### src/rtl/mem_ctrl.sv
// Memory controller: serialises LSB load/store requests and instruction fetches
// into byte accesses on the single 8-bit RAM/IO port.
module mem_ctrl #(
    parameter logic [1:0] IO_SEL = 2'b11
) (
    input  logic        clk,
    input  logic        rst,
    input  logic        rdy,
    input  logic        jp_wrong,
    input  logic        val_flag_MC,
    input  logic [2:0]  insty_MC,
    input  logic [31:0] addr_out,
    input  logic [31:0] val_out,
    output logic        val_flag,
    output logic [31:0] val_in,
    input  logic        if_req,
    input  logic [31:0] if_addr,
    output logic        if_done,
    output logic [31:0] if_data,
    input  logic [7:0]  mem_din,
    output logic [7:0]  mem_dout,
    output logic [31:0] mem_a,
    output logic        mem_wr,
    input  logic        io_buffer_full
);

    typedef enum logic [2:0] {IDLE, LSB_RD, LSB_WR, IF_RD, DONE} state_e;

    state_e      state_q, state_d;
    logic [1:0]  cnt_q, cnt_d;
    logic [1:0]  last_q, last_d;
    logic [31:0] addr_q, addr_d;
    logic [31:0] wdata_q, wdata_d;
    logic [2:0]  insty_q, insty_d;
    logic [31:0] rbuf_q, rbuf_d;
    logic [31:0] mem_a_q, mem_a_d;
    logic [7:0]  mem_dout_q, mem_dout_d;
    logic        mem_wr_q, mem_wr_d;
    logic        val_flag_q, val_flag_d;
    logic [31:0] val_in_q, val_in_d;
    logic        if_done_q, if_done_d;
    logic [31:0] if_data_q, if_data_d;

    logic        io_stall;
    logic [1:0]  next_idx;
    logic [31:0] word;
    logic [31:0] load_ext;
    logic        lsb_store;

    // Index of the final byte: 0 for byte ops, 1 for halfwords, 3 for words.
    function automatic logic [1:0] last_idx(input logic [2:0] t);
        case (t)
            3'b000, 3'b011, 3'b101: last_idx = 2'd0;
            3'b001, 3'b100, 3'b110: last_idx = 2'd1;
            default:                last_idx = 2'd3;
        endcase
    endfunction

    assign io_stall  = mem_wr_q && (mem_a_q[17:16] == IO_SEL) && io_buffer_full;
    assign lsb_store = insty_MC[2] && (insty_MC[1] || insty_MC[0]);

    always_comb begin
        // NOTE: every variable gets a default first so no path infers a latch.
        state_d    = state_q;
        cnt_d      = cnt_q;
        last_d     = last_q;
        addr_d     = addr_q;
        wdata_d    = wdata_q;
        insty_d    = insty_q;
        rbuf_d     = rbuf_q;
        mem_a_d    = mem_a_q;
        mem_dout_d = mem_dout_q;
        mem_wr_d   = mem_wr_q;
        val_flag_d = val_flag_q;
        val_in_d   = val_in_q;
        if_done_d  = if_done_q;
        if_data_d  = if_data_q;

        next_idx = cnt_q + 2'd1;
        word     = rbuf_q;
        word[{cnt_q, 3'b000} +: 8] = mem_din;

        case (insty_q)
            3'b000:  load_ext = {{24{word[7]}}, word[7:0]};
            3'b001:  load_ext = {{16{word[15]}}, word[15:0]};
            3'b011:  load_ext = {24'b0, word[7:0]};
            3'b100:  load_ext = {16'b0, word[15:0]};
            default: load_ext = word;
        endcase

        if (rdy) begin
            val_flag_d = 1'b0;
            if_done_d  = 1'b0;
            case (state_q)
                IDLE, DONE: begin
                    state_d = IDLE;
                    if (!jp_wrong && val_flag_MC) begin
                        insty_d  = insty_MC;
                        addr_d   = addr_out;
                        wdata_d  = val_out;
                        last_d   = last_idx(insty_MC);
                        cnt_d    = 2'd0;
                        rbuf_d   = 32'b0;
                        mem_a_d  = addr_out;
                        if (lsb_store) begin
                            state_d    = LSB_WR;
                            mem_wr_d   = 1'b1;
                            mem_dout_d = val_out[7:0];
                        end else begin
                            state_d = LSB_RD;
                        end
                    end else if (!jp_wrong && if_req) begin
                        state_d = IF_RD;
                        addr_d  = if_addr;
                        last_d  = 2'd3;
                        cnt_d   = 2'd0;
                        rbuf_d  = 32'b0;
                        mem_a_d = if_addr;
                    end
                end
                LSB_RD, IF_RD: begin
                    if (jp_wrong) begin
                        state_d = IDLE;
                        cnt_d   = 2'd0;
                    end else if (cnt_q == last_q) begin
                        state_d = DONE;
                        cnt_d   = 2'd0;
                        if (state_q == IF_RD) begin
                            if_data_d = word;
                            if_done_d = 1'b1;
                        end else begin
                            val_in_d   = load_ext;
                            val_flag_d = 1'b1;
                        end
                    end else begin
                        rbuf_d  = word;
                        cnt_d   = next_idx;
                        mem_a_d = addr_q + {30'b0, next_idx};
                    end
                end
                LSB_WR: begin
                    // Stores ignore jp_wrong; a stalled IO byte simply waits.
                    if (!io_stall) begin
                        if (cnt_q == last_q) begin
                            state_d    = DONE;
                            cnt_d      = 2'd0;
                            mem_wr_d   = 1'b0;
                            val_in_d   = 32'b0;
                            val_flag_d = 1'b1;
                        end else begin
                            cnt_d      = next_idx;
                            mem_a_d    = addr_q + {30'b0, next_idx};
                            mem_dout_d = wdata_q[{next_idx, 3'b000} +: 8];
                        end
                    end
                end
                default: begin
                    state_d  = IDLE;
                    mem_wr_d = 1'b0;
                end
            endcase
        end
    end

    // NOTE: sequential state uses non-blocking assignments only.
    always_ff @(posedge clk) begin
        if (rst) begin
            state_q    <= IDLE;
            cnt_q      <= 2'd0;
            last_q     <= 2'd0;
            addr_q     <= 32'b0;
            wdata_q    <= 32'b0;
            insty_q    <= 3'b0;
            rbuf_q     <= 32'b0;
            mem_a_q    <= 32'b0;
            mem_dout_q <= 8'b0;
            mem_wr_q   <= 1'b0;
            val_flag_q <= 1'b0;
            val_in_q   <= 32'b0;
            if_done_q  <= 1'b0;
            if_data_q  <= 32'b0;
        end else begin
            state_q    <= state_d;
            cnt_q      <= cnt_d;
            last_q     <= last_d;
            addr_q     <= addr_d;
            wdata_q    <= wdata_d;
            insty_q    <= insty_d;
            rbuf_q     <= rbuf_d;
            mem_a_q    <= mem_a_d;
            mem_dout_q <= mem_dout_d;
            mem_wr_q   <= mem_wr_d;
            val_flag_q <= val_flag_d;
            val_in_q   <= val_in_d;
            if_done_q  <= if_done_d;
            if_data_q  <= if_data_d;
        end
    end

    assign val_flag = val_flag_q;
    assign val_in   = val_in_q;
    assign if_done  = if_done_q;
    assign if_data  = if_data_q;
    assign mem_a    = mem_a_q;
    assign mem_dout = mem_dout_q;
    assign mem_wr   = mem_wr_q && !io_stall;

endmodule
### config.mk
export PLATFORM = asap7
export DESIGN_NAME = mem_ctrl
export DESIGN_NICKNAME = d
export VERILOG_FILES = /design/src/rtl/mem_ctrl.sv
export SDC_FILE = /design/constraint.sdc
export NUM_CORES = 1
export LEC_CHECK = 0
export ABC_AREA = 1
export BUFFER_PORTS_ARGS = -buffer_cell BUFx2_ASAP7_75t_R
export CORE_ASPECT_RATIO = 0.9
export CORE_MARGIN = 2
export CORE_UTILIZATION = 48
export CORNER = TC
export DETAILED_ROUTE_END_ITERATION = 8
export GPL_ROUTABILITY_DRIVEN = 0
export PLACE_DENSITY = 0.69
export SYNTH_ARGS = -nofsm -noshare
export SYNTH_HDL_FRONTEND = slang
export SYNTH_SLANG_ARGS = --single-unit
export TNS_END_PERCENT = 30
### constraint.sdc
# times in ps, capacitances in fF
create_clock -name clk -period 950 [get_ports clk]
set_input_delay 47.5 -clock clk [delete_from_list [all_inputs] [get_ports clk]]
set_output_delay 47.5 -clock clk [all_outputs]
set_load 2 [all_outputs]
# Word-level counts from Yosys, hierarchy flattened
# Cells that the tools add are included.
# W data, S select, Z words.
op_classes:
  n_addsub: 3
  mux: 55
  n_bitwise: 2
  n_eq_ne: 24
  shifts: 3
  reduce_logical: 31
op_table:
  columns: ["op", "count"]
  rows:
  - ["$mux W32", 14]
  - ["$pmux W32 S2", 2]
  - ["$pmux W32 S4", 1]
  - ["$pmux W32 S3", 1]
  - ["$add A32 B2 Y32", 1]
  - ["$bwmux W32", 1]
  - ["$mux W8", 4]
  - ["$shift A8 B7 Y32 const A", 1]
  - ["$shiftx A32 B6 Y8", 1]
  - ["$shiftx A8 B7 Y32", 1]
  - ["$mux W2", 9]
  - ["$ne A2 B2 Y1 const B", 9]
  - ["$pmux W8 S2", 1]
  - ["$eq A3 B3 Y1 const B", 5]
  - ["$reduce_and A5 Y1", 3]
  - ["$mux W1", 13]
  - ["$eq A3 B2 Y1 const B", 4]
  - ["$mux W3", 4]
  - ["$reduce_and A6 Y1", 2]
  - ["$eq A3 B1 Y1 const B", 3]
  - ["$logic_not A3 Y1", 3]
  - ["$pmux W3 S3", 1]
  - ["$reduce_bool A2 Y1", 4]
  - ["$neg A5 Y7", 1]
  - ["other kinds (19)", 29]
totals:
  register_bits: 213
  inputBits: 114
  output_inout_bits: 107

# Depth between registers and ports, before layout
# Gate-level depths: netlist of the first run.
logic_depth:
  depth_word: 8
  ltp_mapped: 14
  mapped_depth_nobuf: 12

# Worst setup path before layout of the first run
# OpenSTA, ideal clock, no wires.
synth_path:
  path_type: "reg2reg"
  startpoint: "reg cnt_q[0]"
  endpoint: "reg mem_a_q[31] (netlist: mem_a[31])"
  t_required_ps: 928.5
  stages_incl_launch_ff: 15
  n_path_buf: 2
  setup_ps: 21.5
  t_arrival_ps: 428.8
  synth_period_minus_slack_ps: 450.3
  setup_slack_ps: 499.7
  cell_sequence: "DFFHQNx1 > BUFx4f > NOR2x1 > BUFx2 > OR2x2 > FAx1 > INVx1 > NOR2x1 > NAND2x1 > NOR3x1 > NAND3x1 > NOR2x1 > OAI21x1 > OAI21x1 > AOI21x1"
synth_via:
  elab_chain_cells: 5
synth_rtl:
  columns: ["item", "line", "source"]
  rows:
  - ["start, declared", "30", "logic [1:0] cnt_q, cnt_d;"]
  - ["start signal, assigned", "184", "cnt_q <= cnt_d;"]
  - ["$add A2 B1 Y2", "79", "next_idx = cnt_q + 2'd1;"]
  - ["$add A32 B2 Y32", "138, 152", null]
  - ["$mux W32 (*)", "125, 144", null]
  - ["$mux W32 (on tied branches)", "143, 122", null]
  - ["$pmux W32 S3 (*)", "94", "case (state_q)"]
  - ["end signal, assigned", "190", "mem_a_q <= mem_a_d;"]
  - ["end, declared", "36", "logic [31:0] mem_a_q, mem_a_d;"]
# Every way passes the cells marked *; elsewhere a longest branch is shown, timed or not. The select of a mux whose other input is x is not followed.
# A chain may end at the register's enable or synchronous reset.

# Worst setup path in the final report of the first run
# Same ends and word-level chain as after synthesis.

==> Implementation_results.wiki, run 1 <==
{| class="wikitable"
! Metric !! Value
|-
| Final worst-path cycle share || just over 60%
|-
| Floorplan die area || roughly 540 µm²
|-
| Count of hold-fix buffers inserted at cts || 66
|-
| Later-pin clock latency in the skew report || around 100 ps
|-
| Class of the worst hold path || in2reg
|-
| Setup repair after global routing missed its margin || no
|-
| Power per Cell Area || between 3000 and 4000 nW/µm²
|-
| Horizontal die dimension || about 24 µm
|-
| Slew at the pin closest to its max-slew limit || around 260 ps
|-
| WL M2 || ~1.7 mm
|-
| Wire length of the first global-routing pass || 6.81 mm
|-
| Slew Viols, Final || 0
|-
| Filler instances || 2025
|-
| Final routed wire length divided by cell count || around 2.4 µm
|-
| Buffers on Ports || 220
|-
| Number of max-cap violations || 0
|-
| Post-DP HPWL || between 3 and 4 mm
|-
| Clock tree from TritonCTS || built
|-
| Register bit total from synthesis || 213
|-
| Peak supply drop || around 1000 µV
|-
| Total power draw || 0.638 mW
|-
| Number of buffers between clock root and the deepest sink || 3
|-
| Largest net degree at the start of global routing || between 70 and 80
|-
| Antenna Cells || 0
|-
| Share of the synthesized area in the top cell type || a little over a third
|-
| Fraction of synthesis flops using an asynchronous set or reset pin || 0%
|-
| Number of buffers added by the clock tree synthesis step || 27
|-
| Setup Slack @ Placement || ~370 ps
|-
| TritonCTS Sinks || about 210
|-
| M3 layer wire length in the routed design || slightly above 2 mm
|-
| Synth Instances || around 1500
|-
| Number of DRC violations after detailed routing || 0
|-
| Wirelength, routed || roughly 4.4 mm
|-
| Final net count || between 1500 and 2000
|-
| Arrival time at the worst endpoint || approximately 660 ps
|-
| Post-CTS setup repair buffer count || 0
|-
| First-pass detailed-route iteration total || 4
|-
| Req. time, crit path || between 1000 and 1500 ps
|-
| Number of different library cells in the post-synthesis netlist || 32
|-
| Number of synthesis warnings || 1
|-
| Type of element capturing the critical path || flop
|-
| Worst rel slew slack || about 18%
|-
| Clock root cell || BUFx4
|-
| DRC marker count from the first detailed-route iteration || ~190
|-
| Cell type with the largest total area after synthesis || DFFHQNx1
|-
| Num rows || 67
|-
| Die outline height || 22.3 µm
|-
| Via count of the first global-routing pass || about 13000
|-
| H-Tree Depth || 1
|-
| Worst Setup Start Kind || flop
|-
| Finished Core Util || 55.3%
|-
| Crit-path max FO || 25
|-
| Number of nets with antenna violations after routing || 0
|-
| Initial core utilization || about half
|-
| Primary flip-flop cell chosen by synthesis mapping || DFFHQNx1
|-
| GRT Residual Overflow || 0
|-
| CP Class || reg2reg
|-
| Via-to-Cell Ratio || ~7.4
|-
| Share of cells above drive strength 1 || between 30 and 40%
|-
| Setup slack of the critical path after layout || between 300 and 400 ps
|-
| Status || finished, final reports clean
|-
| Final Hold Viols || 0
|-
| Leakage Power || about 180 nW
|-
| Total vias in the final route || 13797
|-
| Number of top-level pins || approximately 220
|-
| Sequential cell area fraction in the yosys report || roughly a third
|-
| Top cells by area, synth || DFFHQNx1, AOI21x1, AO21x1
|-
| Post-Syn Area per Cell || around 0.12 µm²
|-
| Time the final worst path needs with I/O delays and setup || roughly 600 ps
|-
| Clock-pin slew on the worst setup and hold paths || approximately 16 ps
|-
| Maximum frequency from static timing analysis || approximately 1700 MHz
|-
| Post-cts repair resize count || 0
|-
| Wire length on M4 || 473 µm
|-
| Synthesis-to-layout area growth || 13.7%
|-
| Number of endpoints failing setup at the final stage || 0
|-
| Area of the mapped netlist || 178 µm²
|-
| Final total negative setup slack || 0 ps
|-
| Final Skew || between 6 and 7 ps
|-
| Synthesized net count || 1618
|-
| Floorplan Core Area || about 370 µm²
|-
| Overall global routing resource usage || under 10%
|}
[critical path, stage by stage (launching register included)]
cell      delay (ps)
DFFHQNx1          81
NOR2x1           110
OR2x2             57
FAx1              48
INVx1             33
NOR2x1            27
NAND2x1           53
NOR3x1            46
NAND3x1           37
NOR2x1            22
OAI21x1           16
OAI21x1           14
AOI21x1           14
[layout by cell type (no fill, tap or decap), drive strengths merged, types with 2 or more instances in the layout]
cell type	count
AND2	34
AND3	44
AND4	3
AO21	165
AO22	16
AOI21	129
AOI211	2
BUF	347
DFFHQN	213
INV	199
NAND2	144
NAND3	10
NOR2	118
NOR3	13
OA21	132
OA211	46
OAI21	65
OR2	2
OR3	44
OR4	3
XNOR2	4
XOR2	8
[registers in the layout, summed over array words and instances, names as in the netlist]
| register | flops |
|---|---|
| mem_wr_q | 1 |
| wdata_q | 32 |
| mem_dout | 8 |
| cnt_q | 2 |
| val_flag | 1 |
| if_done | 1 |
| state_q | 3 |
| if_data | 32 |
| mem_a | 32 |
| rbuf_q | 32 |
| last_q | 2 |
| val_in | 32 |
| addr_q | 32 |
| insty_q | 3 |
[synthesized netlist by cell type, types with 44 or more instances]
master	instances
DFFHQNx1	213
INVx1	195
AO21x1	165
NAND2x1	142
OA21x2	132
AOI21x1	129
NOR2x1	116
BUFx2	98
OAI21x1	65
OA211x2	46
AND3x1	44
OR3x1	44
[kinds of logic after synthesis]
logic type | count (synthesis) | synth area share [%]
AOI/OAI and AO/OA | 556 | 32.9
xor gates and xnor gates | 12 | 1.10
adders and majority gates | 1 | 0.115
buffers and inverters | 306 | 9.48
DFF | 213 | 34.9
and+or+nand+nor | 415 | 21.6
[through the flow]
| step | hold WS [ps] | std cells | instance area [µm²] |
|---|---|---|---|
| 3_3_place_gp | 53.5 | 1760 | 191 |
| 2_1_floorplan | 51.4 | 1503 | 178 |
| 6_report | 5.70 | 1877 | 202 |
| 4_1_cts | 0.0890 | 1871 | 202 |
| 5_1_grt | 0.156 | 1877 | 202 |
| 3_5_place_dp | 53.8 | 1760 | 191 |
[final timing paths]
kind	startpoint	to	slack, ps	cells after the start
setup / recovery	cnt_q[0]	mem_a[31]	367	12
hold / removal	if_addr[16]	mem_a[16]	6	5
setup reg to reg	cnt_q[0]	mem_a[31]	367	12
hold reg to reg	mem_a[0]	mem_a[0]	54	1
[metal layers]
| layer | global-route usage (%) | part of all wire, % | vias up |
|---|---|---|---|
| M2 | 22.2 | 39 | 7427 |
| M6 | 0 | 0 | 0 |
| M4 | 3.42 | 11 | 184 |
| M7 | 0 | 0 | - |
| M5 | 2.62 | 4.6 | 2 |
| M3 | 18.4 | 46 | 780 |
| M1 | - | - | 5404 |
[where the power goes]
group          internal (mW)  switching [mW]  leakage (nW)
Clock                  0.116          0.0958          7.93
Combinational         0.0554          0.0776           127
Sequential             0.285         0.00872          47.1
Total                  0.455           0.182           182
[layout make-up]
cell class	count	area, µm²	area share [%]
Clock buffer	43	5.98	2.95
Timing Repair Buffer	304	22.5	11.1
Multi-Input combinational cell	984	99.1	48.9
Clock inverter	2	0.175	0.0864
Inverter	197	8.69	4.29
Tap cell	134	3.91	1.93
Sequential cell	213	62.1	30.7
No activity file was read; power rests on OpenSTA's default activity.
==> run 2: changes to the inputs <==
--- a/config.mk
+++ b/config.mk
@@ -13,7 +13,7 @@
 export CORNER = TC
 export DETAILED_ROUTE_END_ITERATION = 8
 export GPL_ROUTABILITY_DRIVEN = 0
-export PLACE_DENSITY = 0.69
+export PLACE_DENSITY = 0.71
 export SYNTH_ARGS = -nofsm -noshare
 export SYNTH_HDL_FRONTEND = slang
 export SYNTH_SLANG_ARGS = --single-unit
==> constraint.sdc (replaced) <==
# times in ps, capacitances in fF
create_clock -name clk -period 510 [get_ports clk]
set_input_delay 25.5 -clock clk [delete_from_list [all_inputs] [get_ports clk]]
set_output_delay 25.5 -clock clk [all_outputs]
set_load 2 [all_outputs]
==> run 2 against run 1 <==
Compared with the run above:
- critical path depth did not move
- largest cell class unchanged
- sequential power is 87% higher
- total power up 92%
- utilization increased by 3.4 points
- sequential share of layout area is 1.8 points lower
- worst setup slack got worse by 330 ps
- die area did not move
- non-clock buffer count rose by 165
- flip-flop and latch count stayed put
- register-to-register slack got worse by 330 ps
==> Implementation_results.wiki, run 2 (synthesis results as in run 1) <==
{| class="wikitable"
! Metric !! Value
|-
| Class of the worst hold path || in2reg
|-
| Floorplan die area || ~540 µm²
|-
| Last element of the critical path || mem_a[31]
|-
| Share of cells above drive strength 1 || 39.2%
|-
| Arrival time at the worst endpoint || between 500 and 600 ps
|-
| Most common cell after layout, fill and taps aside || BUFx2
|-
| Worst reg2reg endpoint || mem_a[31]
|-
| Number of DRC violations after detailed routing || 0
|-
| Number of buffers added by the clock tree synthesis step || 27
|-
| Post-route non-filler standard cell count || roughly 2000
|-
| Antenna Cells || 0
|-
| GRT Residual Overflow || 0
|-
| Worst Setup Start Kind || flop
|-
| Post-DP HPWL || roughly 3.2 mm
|-
| Commonest cells after routing, fill and taps aside || BUFx2, DFFHQNx1, INVx1
|-
| Time the final worst path needs with I/O delays and setup || 472 ps
|-
| H-Tree Depth || 1
|-
| Source of the worst register-to-register timing path || cnt_q[0]
|-
| Number of endpoints failing setup at the final stage || 0
|-
| Floorplan Core Area || 366 µm²
|-
| CP max stage delay || between 80 and 90 ps
|-
| Number of nets with antenna violations after routing || 0
|-
| M3 layer wire length in the routed design || roughly 2.2 mm
|-
| Slew at the pin closest to its max-slew limit || around 250 ps
|-
| Slew Viols, Final || 0
|-
| Horizontal die dimension || between 20 and 25 µm
|-
| Power per Cell Area || 5700 nW/µm²
|-
| Num rows || 67
|-
| Origin of the worst setup path || cnt_q[0]
|-
| Maximum frequency from static timing analysis || approximately 2100 MHz
|-
| Clock-pin slew on the worst setup and hold paths || ~15 ps
|-
| Req. time, crit path || just under 600 ps
|-
| Uppermost routed layer || M5
|-
| Post-CTS setup repair buffer count || 0
|-
| Final total negative setup slack || 0 ps
|-
| Final Skew || between 10 and 15 ps
|-
| Family with the most delay on the worst path || simple AND/OR/NAND/NOR gates
|-
| Via-to-Cell Ratio || 7.19
|-
| Peak supply drop || a little under 2000 µV
|-
| Cell-by-cell listing of the critical path || AND2x4, OR2x2, FAx1, INVx1, NOR2x1, NAND2x1, NOR3x1, NAND3x1, NOR2x1, OAI21x1, OAI21x1, AOI21x1
|-
| DRC marker count from the first detailed-route iteration || ~280
|-
| Crit-path max FO || 9
|-
| TritonCTS Sinks || 213
|-
| Clock tree from TritonCTS || built
|-
| Worst reg-to-reg setup slack || 38 ps
|-
| First-pass detailed-route iteration total || 4
|-
| Total vias in the final route || ~15000
|-
| Buffers on Ports || 220
|-
| Placed cells || ~1800
|-
| Largest net degree at the start of global routing || 96
|-
| Wire length on M4 || a little under 500 µm
|-
| Final net count || 2007
|-
| Type of element capturing the critical path || flop
|-
| Overall global routing resource usage || roughly a tenth
|-
| Worst rel slew slack || about a fifth
|-
| Worst hold path cell count || 6
|-
| CP bufs+invs || 1
|-
| Setup repair after global routing missed its margin || no
|-
| Cell count of the worst reg-to-reg path || 12
|-
| Leakage Power || approximately 200 nW
|-
| Synthesis-to-layout area growth || 20.7%
|-
| Wirelength, routed || about 4.6 mm
|-
| Clock root cell || BUFx4
|-
| Slowest cell on crit path || DFFHQNx1
|-
| Status || finished, final reports clean
|-
| Initial core utilization || 48.6%
|-
| Crit. path cell count || 12
|-
| Number of top-level pins || between 200 and 250
|-
| Number of buffers between clock root and the deepest sink || 3
|-
| Final routed wire length divided by cell count || between 2 and 2.5 µm
|-
| Area after DPL || 192 µm²
|-
| Wire length of the first global-routing pass || a little over 7 mm
|-
| Final worst-path cycle share || 92.6%
|-
| CP Class || reg2reg
|-
| Via count of the first global-routing pass || approximately 14000
|-
| Finished Core Util || around three fifths
|-
| Non-Filler Cell Area, Final || between 200 and 250 µm²
|-
| WL M2 || roughly 1.8 mm
|-
| Number of max-cap violations || 0
|-
| Die outline height || around 22 µm
|-
| Later-pin clock latency in the skew report || around 100 ps
|-
| Final Hold Viols || 0
|}
run 2: cell types whose count changed in the layout (fill, tap and decap cells not counted), sizes merged:
cell and change:
BUF +167, INV -1
run 2: worst min path at each step:
| stage | start | endpoint | slack [ps] |
|---|---|---|---|
| 6_report | val_out[7] | mem_dout[7] | 5 |
| 5_1_grt | val_out[25] | wdata_q[25] | 0.002 |
| 4_1_cts | mem_din[2] | rbuf_q[10] | 0.005 |
| 3_5_place_dp | mem_a[2] | mem_a[2] | 53 |
| 3_3_place_gp | mem_a[4] | mem_a[4] | 53 |
| 2_1_floorplan | addr_out[15] | addr_q[15] | 50 |
run 2: power by group:
group	leakage, nW	internal [mW]	total, mW	switching (mW)
registers	47.1	0.530	0.547	0.0166
clock network	8.29	0.225	0.404	0.179
logic	140	0.121	0.273	0.152
total	195	0.876	1.22	0.348
run 2: through the flow:
| stage | hold slack [ps] | power, mW | worst slack, ps |
|---|---|---|---|
| 3_5_place_dp | 53.4 | 0.801 | 51.2 |
| 5_1_grt | 0.00194 | 1.26 | 17.8 |
| 6_report | 5.09 | 1.22 | 37.5 |
| 2_1_floorplan | 50.0 | 0.753 | 59.7 |
| 4_1_cts | 0.00454 | 1.22 | 45.1 |
| 3_3_place_gp | 53.0 | 0.800 | 60.1 |
run 2: timing repair:
item / 4_1_cts / 5_1_grt
hold buffers: 217 / 11
hold endpoints to repair: 167 / 12
resized for setup: 0 / 0
run 2: layer usage:
metal,global-route usage (%),vias to the layer above
M4,3.23,171
M3,20.1,896
M2,22.7,7891
M7,0,-
M5,2.48,0
M6,0,0
M1,-,5737
run 2: final cells by class:
type,instances,area (µm²)
clock buffers,45,6.30
inverters,197,8.70
flip-flops and latches,213,62.1
clock inverters,1,0.117
well taps,134,3.91
repair buffers,469,34.6
multi-input cells,984,99.1
fillers,1957,151
run 2: worst min-delay path: cells and delay by family:
family / cells / cell delay [ps]
AO/OA/AOI/OAI: 1 / 21
buffers and inverters: 3 / 51
AND/OR/NAND/NOR: 2 / 21
==> run 3: changes to the inputs <==
--- a/config.mk
+++ b/config.mk
@@ -13,7 +13,7 @@
 export CORNER = TC
 export DETAILED_ROUTE_END_ITERATION = 8
 export GPL_ROUTABILITY_DRIVEN = 0
-export PLACE_DENSITY = 0.71
+export PLACE_DENSITY = 0.72
 export SYNTH_ARGS = -nofsm -noshare
 export SYNTH_HDL_FRONTEND = slang
 export SYNTH_SLANG_ARGS = --single-unit
==> run 3 against run 2 <==
Compared with the run above:
- die area unchanged
- via count down 1.3%
- count of clock-buffer cells in the layout decreased by 4
==> Implementation_results.wiki, run 3 (synthesis results as in run 1) <==
{| class="wikitable"
! Metric !! Value
|-
| Antenna Cells || 0
|-
| GRT Residual Overflow || 0
|-
| Floorplan Core Area || 366 µm²
|-
| Time the final worst path needs with I/O delays and setup || 451 ps
|-
| Via-to-Cell Ratio || 7.14
|-
| TritonCTS Sinks || 213
|-
| Buffers on Ports || between 200 and 250
|-
| Worst reg2reg endpoint || mem_a[31]
|-
| Non-Filler Cell Area, Final || around 210 µm²
|-
| Area after DPL || approximately 190 µm²
|-
| Worst reg-to-reg setup slack || about 59 ps
|-
| Final Hold Viols || 0
|-
| Slew at the pin closest to its max-slew limit || roughly 260 ps
|-
| Type of element capturing the critical path || flop
|-
| Class of the worst hold path || in2reg
|-
| Largest net degree at the start of global routing || 72
|-
| Status || finished, final reports clean
|-
| Post-DP HPWL || roughly 3.2 mm
|-
| Arrival time at the worst endpoint || between 500 and 600 ps
|-
| Setup Slack @ Placement || around 67 ps
|-
| Power per Cell Area || ~5700 nW/µm²
|-
| Source of the worst register-to-register timing path || cnt_q[0]
|-
| Final total negative setup slack || 0 ps
|-
| Share of cells above drive strength 1 || 38.8%
|-
| Final worst-path cycle share || just under 90%
|-
| Synthesis-to-layout area growth || 20.3%
|-
| CP Class || reg2reg
|-
| Number of nets with antenna violations after routing || 0
|-
| Via count of the first global-routing pass || ~13000
|-
| Wirelength, routed || 4.64 mm
|-
| Clock-pin slew on the worst setup and hold paths || 16 ps
|-
| Horizontal die dimension || between 20 and 25 µm
|-
| Cell count of the worst reg-to-reg path || 13
|-
| Final net count || between 1500 and 2000
|-
| Total power draw || between 1 and 1.5 mW
|-
| Number of DRC violations after detailed routing || 0
|-
| Post-cts repair resize count || 0
|-
| Slew Viols, Final || 0
|-
| H-Tree Depth || 1
|-
| Commonest cells after routing, fill and taps aside || BUFx2, DFFHQNx1, INVx1
|-
| Worst hold path cell count || 5
|-
| Wire length of the first global-routing pass || between 7 and 8 mm
|-
| Worst Setup Start Kind || flop
|-
| Clock root cell || BUFx4
|-
| DRC marker count from the first detailed-route iteration || 286
|-
| Initial core utilization || around half
|-
| Number of buffers added by the clock tree synthesis step || 26
|-
| Number of top-level pins || 221
|-
| Die outline height || ~22 µm
|-
| Worst rel slew slack || 20.0%
|-
| Setup repair after global routing missed its margin || no
|-
| Leakage Power || ~190 nW
|-
| Final routed wire length divided by cell count || 2.28 µm
|-
| Req. time, crit path || ~600 ps
|-
| Number of buffers between clock root and the deepest sink || 3
|-
| Later-pin clock latency in the skew report || 103 ps
|-
| Num rows || 67
|-
| Overall global routing resource usage || approximately a tenth
|-
| Clock tree from TritonCTS || built
|-
| Worst Min Path Start || mem_din[2]
|-
| Worst-case hold path end point || rbuf_q[18]
|-
| Post-route non-filler standard cell count || ~2000
|-
| Total vias in the final route || roughly 15000
|-
| Setup slack of the critical path after layout || about 60 ps
|-
| Most common cell after layout, fill and taps aside || BUFx2
|-
| Placed cells || between 1500 and 2000
|-
| Floorplan die area || between 500 and 600 µm²
|-
| Number of endpoints failing setup at the final stage || 0
|-
| Maximum frequency from static timing analysis || 2220 MHz
|-
| Peak supply drop || approximately 2200 µV
|-
| Final Skew || 9.40 ps
|-
| First-pass detailed-route iteration total || 4
|-
| Number of max-cap violations || 0
|-
| Crit-path max FO || 9
|}
[run 3: cell types whose count changed in the layout (fill, tap and decap cells not counted)]
cell and delta:
INVx6 -1, BUFx24 +1, BUFx2 -14, INVx3 +1
BUFx3 +2, BUFx8 -1
[run 3: area by class of cell]
class                           instances  area (µm²)
Clock buffer                           41        6.27
Clock inverter                          1      0.0729
Fill cell                            1915         152
Inverter                              197        8.70
Multi-Input combinational cell        984        99.1
Sequential cell                       213        62.1
Tap cell                              134        3.91
Timing Repair Buffer                  461        34.1
[run 3: routing by layer]
metal  GRT usage, %  vias to the layer above  wire length, µm
M7                0                        -                0
M6                0                        0                0
M5             3.03                        2              232
M4             3.12                      182              505
M3             19.3                      863             2150
M2             23.3                     7745             1750
M1                -                     5713                -
[run 3: stage by stage]
step           utilization (%)  hold slack [ps]
5_1_grt                   58.5          -0.0465
4_1_cts                   58.2           0.0751
3_5_place_dp              52.4             53.2
6_report                  58.5             5.70
3_3_place_gp              52.4             53.7
2_1_floorplan                -             50.0
[run 3: where the power goes]
group	internal [mW]	switching, mW	leakage [nW]
registers	0.530	0.0165	47.1
logic	0.120	0.151	139
clock network	0.230	0.180	8.42
total	0.879	0.348	195
[run 3: how the worst max path moves through the flow]
| stage | startpoint | to | slack [ps] | depth (start not counted) |
|---|---|---|---|---|
| after CTS | cnt_q[0] | mem_a[31] | 62 | 13 |
| after detailed placement | cnt_q[0] | mem_a[19] | 67 | 12 |
| final | cnt_q[0] | mem_a[31] | 59 | 13 |
| after global placement | cnt_q[0] | mem_a[19] | 77 | 12 |
| after floorplan | cnt_q[0] | mem_a[31] | 60 | 14 |
| after global routing | cnt_q[0] | mem_a[31] | 38 | 13 |
[run 3: what timing repair did]
item	CTS	global route
setup buffers	0	0
hold endpoints to repair	162	13
hold buffers	205	13
[run 3: critical path: stages (launching register included)]
cell and delay [ps]:
DFFHQNx1 86, AND2x4 33, OR2x2 23, FAx1 21, BUFx3 30, INVx1 18, NOR2x1 22, NAND2x1 52
NOR3x1 47, NAND3x1 36, NOR2x1 21, OAI21x1 16, OAI21x1 13, AOI21x1 13
